--- config.mk ---
export PLATFORM = asap7
export DESIGN_NAME = channel_scanner
export DESIGN_NICKNAME = d
export VERILOG_FILES = /design/src/rtl/scanner_pkg.sv /design/src/rtl/rr_next_ch.sv /design/src/rtl/channel_scanner.sv
export SDC_FILE = /design/constraint.sdc
export NUM_CORES = 1
export LEC_CHECK = 0
export ABC_AREA = 1
export BUFFER_PORTS_ARGS = -buffer_cell BUFx4_ASAP7_75t_R
export CAP_MARGIN = 20
export CORE_MARGIN = 1.5
export CORE_UTILIZATION = 50
export CORNER = TC
export DETAILED_ROUTE_END_ITERATION = 6
export GPL_TIMING_DRIVEN = 1
export MAX_ROUTING_LAYER = M5
export PLACE_DENSITY = 0.71
export SLEW_MARGIN = 20
export SYNTH_ARGS = -nofsm -noshare
export SYNTH_HDL_FRONTEND = slang
export SYNTH_SLANG_ARGS = --single-unit
--- constraint.sdc ---
# times in ps, capacitances in fF
create_clock -name clk -period 400 [get_ports clk]
set_input_delay 40 -clock clk [delete_from_list [all_inputs] [get_ports clk]]
set_output_delay 40 -clock clk [all_outputs]
set_load 1 [all_outputs]
--- src/rtl/scanner_pkg.sv ---
// Shared types and constants for the 4-channel mux scanner.
package scanner_pkg;

    localparam int NUM_CH = 4;
    localparam int CH_W   = 2;

    typedef logic [1:0] state_t;

    localparam state_t ST_IDLE   = 2'd0;
    localparam state_t ST_SETTLE = 2'd1;
    localparam state_t ST_SAMPLE = 2'd2;

endpackage

--- src/rtl/rr_next_ch.sv ---
// Round-robin search: first enabled channel strictly after cur_ch, wrapping.
// If cur_ch is the only enabled channel, it is returned again.
module rr_next_ch
    import scanner_pkg::*;
(
    input  logic [CH_W-1:0]   cur_ch,
    input  logic [NUM_CH-1:0] en_mask,
    output logic [CH_W-1:0]   nxt_ch,
    output logic              any_en
);

    logic [CH_W-1:0] idx;
    logic            found;

    always_comb begin
        nxt_ch = cur_ch;
        found  = 1'b0;
        idx    = '0;
        for (int i = 1; i <= NUM_CH; i++) begin
            idx = cur_ch + CH_W'(i);
            if (!found && en_mask[idx]) begin
                nxt_ch = idx;
                found  = 1'b1;
            end
        end
    end

    assign any_en = |en_mask;

endmodule

--- src/rtl/channel_scanner.sv ---
// Steps a 4:1 mux through the enabled channels, settles for dwell+1 cycles,
// then captures mux_out into a per-channel bit vector with a one-cycle strobe.
module channel_scanner
    import scanner_pkg::*;
#(
    parameter int DWELL_W = 4
) (
    input  logic               clk,
    input  logic               rst_n,
    input  logic               start,
    input  logic               stop,
    input  logic [NUM_CH-1:0]  en_mask,
    input  logic [DWELL_W-1:0] dwell,
    input  logic               mux_out,
    output logic               S0,
    output logic               S1,
    output logic               busy,
    output logic               sample_valid,
    output logic [CH_W-1:0]    sample_ch,
    output logic [NUM_CH-1:0]  sample_bits
);

    state_t              state_q, state_d;
    logic [CH_W-1:0]     sel_q, sel_d;
    logic [DWELL_W-1:0]  cnt_q, cnt_d;
    logic                valid_q, valid_d;
    logic [CH_W-1:0]     ch_q, ch_d;
    logic [NUM_CH-1:0]   bits_q, bits_d;

    logic [CH_W-1:0]     search_cur;
    logic [CH_W-1:0]     nxt_ch;
    logic                any_en;

    // Searching from the last channel yields the lowest enabled one at scan start.
    assign search_cur = (state_q == ST_IDLE) ? CH_W'(NUM_CH - 1) : sel_q;

    rr_next_ch u_rr_next_ch (
        .cur_ch  (search_cur),
        .en_mask (en_mask),
        .nxt_ch  (nxt_ch),
        .any_en  (any_en)
    );

    always_comb begin
        state_d = state_q;
        sel_d   = sel_q;
        cnt_d   = cnt_q;
        valid_d = 1'b0;
        ch_d    = ch_q;
        bits_d  = bits_q;
        case (state_q)
            ST_IDLE: begin
                if (start && !stop && any_en) begin
                    state_d = ST_SETTLE;
                    sel_d   = nxt_ch;
                    cnt_d   = dwell;
                end
            end
            ST_SETTLE: begin
                if (stop) begin
                    state_d = ST_IDLE;
                end else if (cnt_q == '0) begin
                    state_d = ST_SAMPLE;
                end else begin
                    cnt_d = cnt_q - DWELL_W'(1);
                end
            end
            ST_SAMPLE: begin
                if (stop) begin
                    state_d = ST_IDLE;
                end else begin
                    bits_d[sel_q] = mux_out;
                    ch_d          = sel_q;
                    valid_d       = 1'b1;
                    if (any_en) begin
                        state_d = ST_SETTLE;
                        sel_d   = nxt_ch;
                        cnt_d   = dwell;
                    end else begin
                        state_d = ST_IDLE;
                    end
                end
            end
            default: state_d = ST_IDLE;
        endcase
    end

    always_ff @(posedge clk or negedge rst_n) begin
        if (!rst_n) begin
            state_q <= ST_IDLE;
            sel_q   <= '0;
            cnt_q   <= '0;
            valid_q <= 1'b0;
            ch_q    <= '0;
            bits_q  <= '0;
        end else begin
            state_q <= state_d;
            sel_q   <= sel_d;
            cnt_q   <= cnt_d;
            valid_q <= valid_d;
            ch_q    <= ch_d;
            bits_q  <= bits_d;
        end
    end

    assign S0           = sel_q[1];
    assign S1           = sel_q[0];
    assign busy         = (state_q != ST_IDLE);
    assign sample_valid = valid_q;
    assign sample_ch    = ch_q;
    assign sample_bits  = bits_q;

endmodule

# Word-level counts from Yosys, hierarchy flattened
# Cells that the tools add are included.
# totals
inputBits	13
regBits	15
output_inout_bits	10
elab_cells	82
# op_classes
add_sub_neg	4
reduce_logical	20
n_bitwise	1
eq_ne	8
order_cmp	6
mux	37
# op_table
operator	n
$mux W2	11
$mux W4	5
$lt A2 B3 Y1 const B	5
$mux W1	12
$pmux W4 S3	1
$bmux W1 S2	4
$ne A2 B2 Y1 const B	4
$logic_and A1 B1 Y1	6
$pmux W2 S3	1
$reduce_and A6 Y1	1
$add A2 B2 Y2 const B	2
$bwmux W4	1
$logic_not A1 Y1	4
$logic_not A4 Y1	1
$pmux W2 S2	1
$reduce_and A2 Y1	2
$reduce_and A4 Y1	1
$reduce_bool A2 Y1	2
$reduce_or A4 Y1	1
$sub A4 B1 Y4 const B	1
$ne A3 B3 Y1 const B	1
$reduce_bool A3 Y1	1
$add A2 B1 Y2 const B	1
$demux W1 S2	1
6 further kinds	6

# Longest topological paths before layout
# Gate-level depths: netlist (run 1).
# depth
ltp_word	18
ltp_mapped	10
depth_no_buf	9

# By module
# Synthesis (run 1) repeated with hierarchy kept, for this count alone.
# unflattened
hier_cells	147
hier_area_um2	18.867
# modules_own_cells
mod	area_per_inst_um2	cells_each	seq_area_each_um2	instances
channel_scanner	14.055	103	5.686	1
rr_next_ch	4.811	44	0.000	1

# Worst setup path before layout (run 1)
# No wires, ideal clock.
# synth_path
path_kind	register to register
from	register state_q[0]
to	register sel_q[0]
path_buffers	1
setup_ps	24.6
arrival_time_ps	245.8
path_stages_with_launch	10
t_required_ps	375.4
setup_slack_ps	129.6
synth_period_minus_slack_ps	270.4
cell_sequence	DFFASRHQNx1 > NAND2x2 > BUFx12f > OAI21x1 > NOR2x2 > OAI21x1 > NAND2x2 > AOI21x1 > NOR2x1 > XOR2x1
# synth_between
elab_chain_len	18
elab_cells_between_ends	36
classes_between	3 x add/sub; 4 x eq/ne; 20 x mux; 9 x reduce/logical
# synth_rtl
item	line	text
start, declared	channel_scanner.sv:23	state_t state_q, state_d;
start signal, assigned	channel_scanner.sv:97	state_q <= state_d;
$logic_not A2 Y1	channel_scanner.sv:35, channel_scanner.sv:51	
$mux W2	channel_scanner.sv:35	assign search_cur = (state_q == ST_IDLE) ? CH_W'(NUM_CH - 1) : sel_q;
$add A2 B1 Y2	rr_next_ch.sv:20	idx = cur_ch + CH_W'(i);
$bmux W1 S2	rr_next_ch.sv:21	if (!found && en_mask[idx]) begin
$mux W1 (not written as such)	rr_next_ch.sv:21	
$mux W1	rr_next_ch.sv:21	
$logic_not A1 Y1	rr_next_ch.sv:21	
$logic_and A1 B1 Y1	rr_next_ch.sv:21	
[... 2 more ...]	--	
$logic_and A1 B1 Y1	rr_next_ch.sv:21	
$mux W1	rr_next_ch.sv:21	
$logic_not A1 Y1	rr_next_ch.sv:21	
$logic_and A1 B1 Y1	rr_next_ch.sv:21	
$mux W2	rr_next_ch.sv:21	
$mux W2	channel_scanner.sv:75	if (any_en) begin
$mux W2	channel_scanner.sv:69	if (stop) begin
$pmux W2 S2	channel_scanner.sv:51	case (state_q)
end signal, assigned	channel_scanner.sv:98	sel_q <= sel_d;
end, declared	channel_scanner.sv:24	logic [CH_W-1:0] sel_q, sel_d;
# Parallel ways exist; a longest one is shown, timed or not. The select of a mux whose other input is x is not followed.
# A chain may end at the register's enable or synchronous reset.

# Final worst setup path (run 1)
# Ends and elaborated chain as after synthesis.

==> results of run 1 <==
-- kinds of logic after synthesis --
family | Yosys count | share of synthesized area [%]
AND/OR/NAND/NOR | 59 | 36.1
other | 1 | 0.253
XOR/XNOR | 2 | 1.94
buffers and inverters | 27 | 9.63
flip-flops | 15 | 32.9
AO/OA/AOI/OAI | 30 | 19.1
-- sequential cells by signal (all words and copies together), names as in the netlist --
register / cells
sample_bits: 4
state_q: 2
sel_q: 2
cnt_q: 4
sample_valid: 1
sample_ch: 2
-- layout make-up --
cell class / instances / area (µm²) / share of cell area [%]
clock buffers: 3 / 0.219 / 1.04
clock inverters: 1 / 0.0875 / 0.415
inverters: 22 / 1.04 / 4.91
multi-input cells: 91 / 9.87 / 46.8
flip-flops and latches: 15 / 5.69 / 27.0
well taps: 42 / 1.22 / 5.81
tie cells: 15 / 0.656 / 3.11
repair buffers: 23 / 2.32 / 11.0
-- worst paths after layout --
| check | from | to | slack (ps) | cells past startpoint |
|---|---|---|---|---|
| setup / recovery | state_q[0]$_DFFE_PN0P_ | sel_q[0]$_DFFE_PN0P_ | 82 | 9 |
| hold / removal | rst_n | sel_q[1]$_DFFE_PN0P_ | 9 | 2 |
| setup reg to reg | state_q[0]$_DFFE_PN0P_ | sel_q[0]$_DFFE_PN0P_ | 82 | 9 |
| hold reg to reg | cnt_q[3]$_DFFE_PN0P_ | cnt_q[3]$_DFFE_PN0P_ | 55 | 1 |
| max in group asynchronous | rst_n | sample_bits[3]$_DFFE_PN0P_ | 375 | 2 |
| min in group clk | mux_out | sample_bits[2]$_DFFE_PN0P_ | 21 | 2 |
-- Yosys cell counts, drive strengths merged --
| library cell | number | area [µm²] |
|---|---|---|
| INV | 22 | 1.04 |
| NOR2 | 18 | 1.69 |
| NAND2 | 16 | 1.69 |
| DFFASRHQN | 15 | 5.69 |
| OAI21 | 14 | 1.63 |
| AO21 | 10 | 0.875 |
| AND3 | 8 | 0.700 |
| NAND3 | 7 | 1.12 |
| AND2 | 6 | 0.583 |
| BUF | 5 | 0.627 |
| AOI21 | 4 | 0.467 |
| XOR2 | 2 | 0.335 |
| AND4 | 1 | 0.102 |
| AOI211 | 1 | 0.175 |
| AOI22 | 1 | 0.146 |
| NOR3 | 1 | 0.160 |
| OR3 | 1 | 0.0875 |
| OR4 | 1 | 0.102 |
| TIEHI | 1 | 0.0437 |
-- metrics by stage --
stage / utilization, % / power [µW] / std cells / hold slack (ps)
global route: 63.8 / 315 / 212 / 6.88
global placement: 62.7 / 276 / 207 / 47.2
CTS: 63.8 / 303 / 212 / 8.23
floorplan: - / 255 / 148 / 18.8
finish: 63.8 / 300 / 212 / 8.61
detailed placement: 62.7 / 279 / 207 / 46.8
-- what timing repair did --
action                    CTS  global route
setup buffers               0             0
hold endpoints to repair   15             0
hold buffers                1             0
-- critical path, cell delays in order (launching register included) --
cell	delay (ps)
DFFASRHQNx1	82
NAND2x2	49
INVx1	36
OAI21x1	20
NAND2x1	15
AND2x2	26
INVx1	16
AOI21x1	15
NOR2x1	15
XOR2x1	23
-- power breakdown --
group | leakage, µW | switching (µW) | internal [µW]
Clock | 0.000307 | 15.6 | 8.95
Sequential | 0.00262 | 27.8 | 66.6
Combinational | 0.0117 | 103 | 78.5
Total | 0.0146 | 146 | 154
-- layer usage --
metal	vias up	global-route usage, %
M1	481	-
M2	614	10.4
M3	41	9.96
M4	15	1.78
M5	0	1.94
M6	0	-
M7	-	-
==> results.yml, run 1 <==
route:
  route.m3.wl_um: 137
  vias_per_cell: 5.43
  route.m4.wl_um: 18
  vias: 1151
  drt_first_pass_iters: 3
  wirelength_um: 280
  drtAntennaViolNets: 0
  wl_m2_um: 109
  wire_per_inst_um: 1.32
  drt_iter0_drc: 9
  drc: 0
  topRoutingLayerUsed: "M5"
logic_synthesis:
  seq_area_frac_synth_pct: 32.9
  ys_types: 27
  synth_area_um2: 17.3
  ys_seq_elements: 15
  avgSynthCellArea_um2: 0.129
  yosys_warnings: 1
  syn_inst: 134
clocking:
  h-tree-depth: 1
  cts_tree: "done"
  clk_path_buf_depth: 2
  numCtsBuffers: 3
  clkTransAtPathRegs_ps: 31
  cts.sinks: 15
  cts_resized: 0
  root_buffer: "BUFx2"
  clk_latency_ps: 45
status:
  outcome: "complete, no violations"
critical_path:
  crit_arrival_ps: 344
  critPathKind: "flop to flop"
  critPathCaptureType: "flop"
  required_ps: 426
  cp_max_fo: 11
  cp-start-kind: "flop"
global_route:
  grt_pass1_wl_um: 512
  first_global_vias: 1221
  grt_max_degree: 16
  grt-ovfl-total: 0
  grt_util_all_layers_pct: 6.45
sta:
  fmax_ghz: 3.15
  tightest_slew_ps: 142
  hold_viol: 0
  fin_ws_ps: 82.2
  slew_viol_final: 0
  slew_headroom_pct: 55.7
  setup_viol: 0
  finalCriticalPeriod_ps: 318
  rsz0062_at_grt: "no"
  finalCritPeriodShare_pct: 79.5
  final.setup.tns_ps: 0
  finalClockSkew_ps: 4.79
die:
  core-area_um2: 33.1
  row_count: 21
  start_util_pct: 52.2
  fp.dieArea_um2: 78.8
  ios: 23
  die_x_um: 8.88
  die_h_um: 8.88
cells_and_area:
  final_cell_mix: "BUFx4 (22), INVx1 (20), NOR2x1 (16)"
  final.fill_count: 205
  diodes: 0
  final_common_cell: "BUFx4"
  fin_area_um2: 21.1
  nets: 184
  area_delta_synth_final_pct: 22.2
  drive_above_1_share_pct: 25.3
placement:
  place_ws_ps: 85.0
  gp_congestion: 0.565
  placed_area_um2: 20.7
  io_buffers: 22
  dpl.hpwl_um: 243
hold_path:
  min_path_type: "input pin to async pin"
power:
  ir_worst_vdd_v: 0.00791
  powerDensity_mw_per_mm2: 14200
  power_leakage_uw: 0.0146
flow_run:
  maxCapViolations: 0
No activity file was read; power rests on OpenSTA's default activity.
==> run 2, diff against run 1 <==
==> constraint.sdc (replaced) <==
# times in ps, capacitances in fF
create_clock -name clk -period 330 [get_ports clk]
set_input_delay 33 -clock clk [delete_from_list [all_inputs] [get_ports clk]]
set_output_delay 33 -clock clk [all_outputs]
set_load 1 [all_outputs]
==> run 2 against run 1 <==
  * Count of clock-buffer cells in the layout up 1
  * Design area up 1.4%
  * Sequential share of layout area down 0.37 points
  * Routed wire length up 3.9%
  * Flip-flop and latch count unchanged
  * Utilization up 0.88 points
  * Power up 26%
  * Via count up 1.4%
  * Global-route usage down 0.12 points
==> results.yml, run 2 (synthesized netlist as in run 1, its figures left out) <==
cells_and_area:
  final.fill_count: 179
  seqCellArea_um2: 5.69
  fin_area_um2: 21.4
  final_cell_mix: "BUFx4 (22), INVx1 (20), NOR2x1 (16)"
  drive_above_1_share_pct: 26.2
  final_common_cell: "BUFx4"
  diodes: 0
  multi_input_area_um2: 9.87
  area_delta_synth_final_pct: 23.9
  nets: 186
sta:
  finalClockSkew_ps: 3.51
  hold_viol: 0
  slew_viol_final: 0
  finalCritPeriodShare_pct: 88.3
  finalCriticalPeriod_ps: 291
  fmax_ghz: 3.43
  final.setup.tns_ps: 0
  slew_headroom_pct: 75.4
  tightest_slew_ps: 78.8
  setup_viol: 0
  rsz0062_at_grt: "no"
clocking:
  clk_path_buf_depth: 2
  clkTransAtPathRegs_ps: 28
  cts_setup_buffers: 0
  cts.sinks: 15
  cts_resized: 0
  h-tree-depth: 1
  root_buffer: "BUFx2"
  numCtsBuffers: 3
  clk_latency_ps: 43
  cts_tree: "done"
route:
  drt_iter0_drc: 5
  drtAntennaViolNets: 0
  vias: 1167
  wl_m2_um: 111
  route.m4.wl_um: 20
  vias_per_cell: 5.45
  wirelength_um: 291
  topRoutingLayerUsed: "M5"
  route.m3.wl_um: 148
  drt_first_pass_iters: 3
  wire_per_inst_um: 1.36
  drc: 0
critical_path:
  cp_slowest_stage_delay_ps: 82
  crit_chain: "NAND2x2 -> BUFx3 -> AND2x4 -> OAI21x1 -> NOR2x1 -> NOR2x2 -> AOI21x1 -> NOR2x1 -> XOR2x1"
  crit_buf_inv: 1
  crit_top_cell: "NOR2x1"
  critPathCaptureType: "flop"
  required_ps: 368
  cp-start-kind: "flop"
  cp_slowest_cell: "DFFASRHQNx1"
  crit_arrival_ps: 330
  cp_max_fo: 8
  critPathTopFamily: "simple AND/OR/NAND/NOR gates"
  critPathKind: "flop to flop"
placement:
  gp_congestion: 0.541
  placed_area_um2: 20.9
  dpl.hpwl_um: 252
  io_buffers: 22
global_route:
  grt_max_degree: 16
  grt-ovfl-total: 0
  first_global_vias: 1199
  grt_util_all_layers_pct: 6.33
  grt_pass1_wl_um: 507
die:
  ios: 23
  start_util_pct: 52.2
  core-area_um2: 33.1
  die_x_um: 8.88
  fp.dieArea_um2: 78.8
  row_count: 21
  die_h_um: 8.88
status:
  outcome: "complete, no violations"
power:
  ir_worst_vdd_v: 0.00980
  power_leakage_uw: 0.0150
  powerDensity_mw_per_mm2: 17700
  finalPower_uw: 379
hold_path:
  min_path_type: "input pin to async pin"
flow_run:
  maxCapViolations: 0
## run 2: stage by stage
| step | hold WS [ps] | setup WS (ps) | instances | util, % |
|---|---|---|---|---|
| after floorplan | 11.8 | 59.6 | 148 | - |
| after global placement | 39.9 | 46.9 | 209 | 63.2 |
| after detailed placement | 40.1 | 40.1 | 209 | 63.2 |
| after CTS | 3.10 | 38.2 | 214 | 64.7 |
| after global routing | 2.50 | 25.6 | 214 | 64.7 |
| final | 2.64 | 38.6 | 214 | 64.7 |
## run 2: metal layers
layer | vias to the layer above | GRT usage [%]
M7 | - | -
M6 | 0 | -
M5 | 0 | 1.45
M4 | 14 | 1.68
M3 | 48 | 10.0
M2 | 619 | 10.4
M1 | 486 | -
## run 2: worst paths after layout
kind / start / end / slack, ps / depth (start not counted)
max: state_q[0]$_DFFE_PN0P_ / sel_q[0]$_DFFE_PN0P_ / 39 / 9
min: rst_n / sample_bits[1]$_DFFE_PN0P_ / 3 / 2
max reg2reg: state_q[0]$_DFFE_PN0P_ / sel_q[0]$_DFFE_PN0P_ / 39 / 9
min reg2reg: cnt_q[3]$_DFFE_PN0P_ / cnt_q[3]$_DFFE_PN0P_ / 55 / 1
max in group asynchronous: rst_n / cnt_q[3]$_DFFE_PN0P_ / 309 / 2
min in group clk: mux_out / sample_bits[2]$_DFFE_PN0P_ / 16 / 2
## run 2: layout make-up
type / count / share of cell area, %
flip-flops and latches: 15 / 26.6
tie cells: 15 / 3.07
inverters: 22 / 4.84
repair buffers: 25 / 11.7
well taps: 42 / 5.73
clock buffers: 4 / 1.98
multi-input cells: 91 / 46.1
## run 2: repair_timing
item,in CTS,in global routing
hold buffers,1,0
hold endpoints to repair,15,0
setup endpoints to repair,0,0
## run 2: report_power, final
group	total [µW]	internal, µW	switching, µW	leakage [µW]
Combinational	234	99.2	134	0.0119
Clock	39.2	22.0	17.2	0.000512
Sequential	106	80.8	25.2	0.00262
## run 2: worst reg2reg max path, delay by kind of cell, from the launching register on
family,cells,stage delay [ps]
buffers and inverters,1,36
DFF,1,82
xor gates and xnor gates,1,28
and+or+nand+nor,5,110
AOI/OAI and AO/OA,2,30
==> run 3, diff against run 2 <==
==> constraint.sdc (replaced) <==
# times in ps, capacitances in fF
create_clock -name clk -period 280 [get_ports clk]
set_input_delay 28 -clock clk [delete_from_list [all_inputs] [get_ports clk]]
set_output_delay 28 -clock clk [all_outputs]
set_load 1 [all_outputs]
==> run 3 against run 2 <==
  * Die area unchanged
  * Worst hold slack improved by 6.4 ps
  * Sequential power increased by 11%
==> results.yml, run 3 (synthesized netlist as in run 1, its figures left out) <==
status:
  outcome: "complete, no violations"
die:
  ios: 23
  die_x_um: 8.88
  core-area_um2: 33.1
  row_count: 21
  start_util_pct: 52.2
  die_h_um: 8.88
  fp.dieArea_um2: 78.8
power:
  comb_power_share_pct: 66.8
  powerDensity_mw_per_mm2: 20800
  switching_power_uw: 211
  switching_share_pct: 46.3
  power_leakage_uw: 0.0158
  ir_worst_vdd_v: 0.0112
  finalPower_uw: 456
  intPower_uw: 245
  share_seq_of_total_power_pct: 25.8
  clkPwrFrac_pct: 7.4
sta:
  rsz0062_at_grt: "no"
  hold_ws_ps: 9.06
  finalClockSkew_ps: 3.05
  slew_viol_final: 0
  tightest_slew_ps: 78.7
  fmax_ghz: 3.73
  fin_ws_ps: 11.6
  finalCritPeriodShare_pct: 95.9
  slew_headroom_pct: 75.4
  setup_viol: 0
  final.setup.tns_ps: 0
  finalCriticalPeriod_ps: 268
  hold_viol: 0
critical_path:
  critPathKind: "flop to flop"
  crit_arrival_ps: 293
  required_ps: 305
  rr_endpoint: "sel_q[1]$_DFFE_PN0P_"
  r2r_start: "state_q[0]$_DFFE_PN0P_"
  cp_max_fo: 9
  r2r_slack_ps: 12
  critPathCaptureType: "flop"
  rr_worst_depth: 10
  cp-start-kind: "flop"
clocking:
  root_buffer: "BUFx2"
  clk_latency_ps: 42
  cts_setup_buffers: 0
  clk_path_buf_depth: 2
  numCtsBuffers: 3
  cts.sinks: 15
  clkTransAtPathRegs_ps: 26
  cts_tree: "done"
  h-tree-depth: 1
  cts_resized: 0
hold_path:
  min_path_type: "input pin to async pin"
cells_and_area:
  diodes: 0
  drive_above_1_share_pct: 29.1
  nets: 193
  final_common_cell: "BUFx4"
  final_cell_mix: "BUFx4 (22), INVx1 (20), NOR2x1 (16)"
  area_delta_synth_final_pct: 27.2
global_route:
  grt_util_all_layers_pct: 6.62
  first_global_vias: 1174
  grt-ovfl-total: 0
  grt_pass1_wl_um: 516
  grt_max_degree: 12
placement:
  place_ws_ps: 12.1
  dpl.hpwl_um: 256
  gp_congestion: 0.541
  io_buffers: 22
route:
  drt_iter0_drc: 10
  wire_per_inst_um: 1.34
  drtAntennaViolNets: 0
  drt_first_pass_iters: 3
  wirelength_um: 296
  drc: 0
  vias: 1196
  vias_per_cell: 5.41
flow_run:
  maxCapViolations: 0
[run 3: timing repair]
| item | CTS | global route |
|---|---|---|
| endpoints found under the setup margin | 0 | 1 |
| hold buffers | 3 | 0 |
| endpoints found under the hold margin | 15 | 0 |
[run 3: critical path: stages (launching register included)]
cell	delay, ps
DFFASRHQNx1	73
NAND2x2	26
BUFx6f	28
NAND2x2	16
NOR2x1	14
NOR2x1	17
NOR2x2	19
INVx1	15
NOR3x1	14
NOR2x1	15
OAI21x1	13
[run 3: cell type report]
type / instances / area, µm²
Tie cell: 15 / 0.656
Clock buffer: 4 / 0.292
Fill cell: 205 / 11.1
Sequential cell: 15 / 5.69
Tap cell: 42 / 1.22
Inverter: 22 / 1.04
Multi-Input combinational cell: 91 / 9.87
Timing Repair Buffer: 32 / 3.19
[run 3: metal layers]
metal / vias to the layer above / GRT usage [%] / wire [µm]
M1: 499 / - / -
M2: 636 / 10.7 / 111
M3: 46 / 9.88 / 147
M4: 15 / 2.25 / 23
M5: 0 / 1.99 / 14
M6: 0 / - / 0
M7: - / - / 0
[run 3: through the flow]
stage / cells / cell area (µm²) / utilization, %
floorplan: 148 / 17.9 / -
global route: 221 / 22.0 / 66.4
global placement: 214 / 21.4 / 64.9
CTS: 221 / 22.0 / 66.4
finish: 221 / 22.0 / 66.4
detailed placement: 214 / 21.4 / 64.9
[run 3: worst max path at each step]
stage | slack [ps] | to | from | depth (start not counted)
5_1_grt | 0.5 | sel_q[1]$_DFFE_PN0P_ | state_q[1]$_DFFE_PN0P_ | 10
3_3_place_gp | 20 | sel_q[1]$_DFFE_PN0P_ | state_q[1]$_DFFE_PN0P_ | 10
4_1_cts | 10 | sel_q[1]$_DFFE_PN0P_ | state_q[1]$_DFFE_PN0P_ | 10
2_1_floorplan | 10 | sel_q[0]$_DFFE_PN0P_ | state_q[0]$_DFFE_PN0P_ | 9
6_report | 12 | sel_q[1]$_DFFE_PN0P_ | state_q[0]$_DFFE_PN0P_ | 10
3_5_place_dp | 12 | sel_q[1]$_DFFE_PN0P_ | state_q[1]$_DFFE_PN0P_ | 10
[run 3: power by group through the flow]
stage	Combinational, µW	Sequential (µW)	Clock (µW)
3_3_place_gp	302	119	0
2_1_floorplan	248	117	0
4_1_cts	307	118	34.8
3_5_place_dp	305	120	0
5_1_grt	320	119	37.8
6_report	305	118	33.6
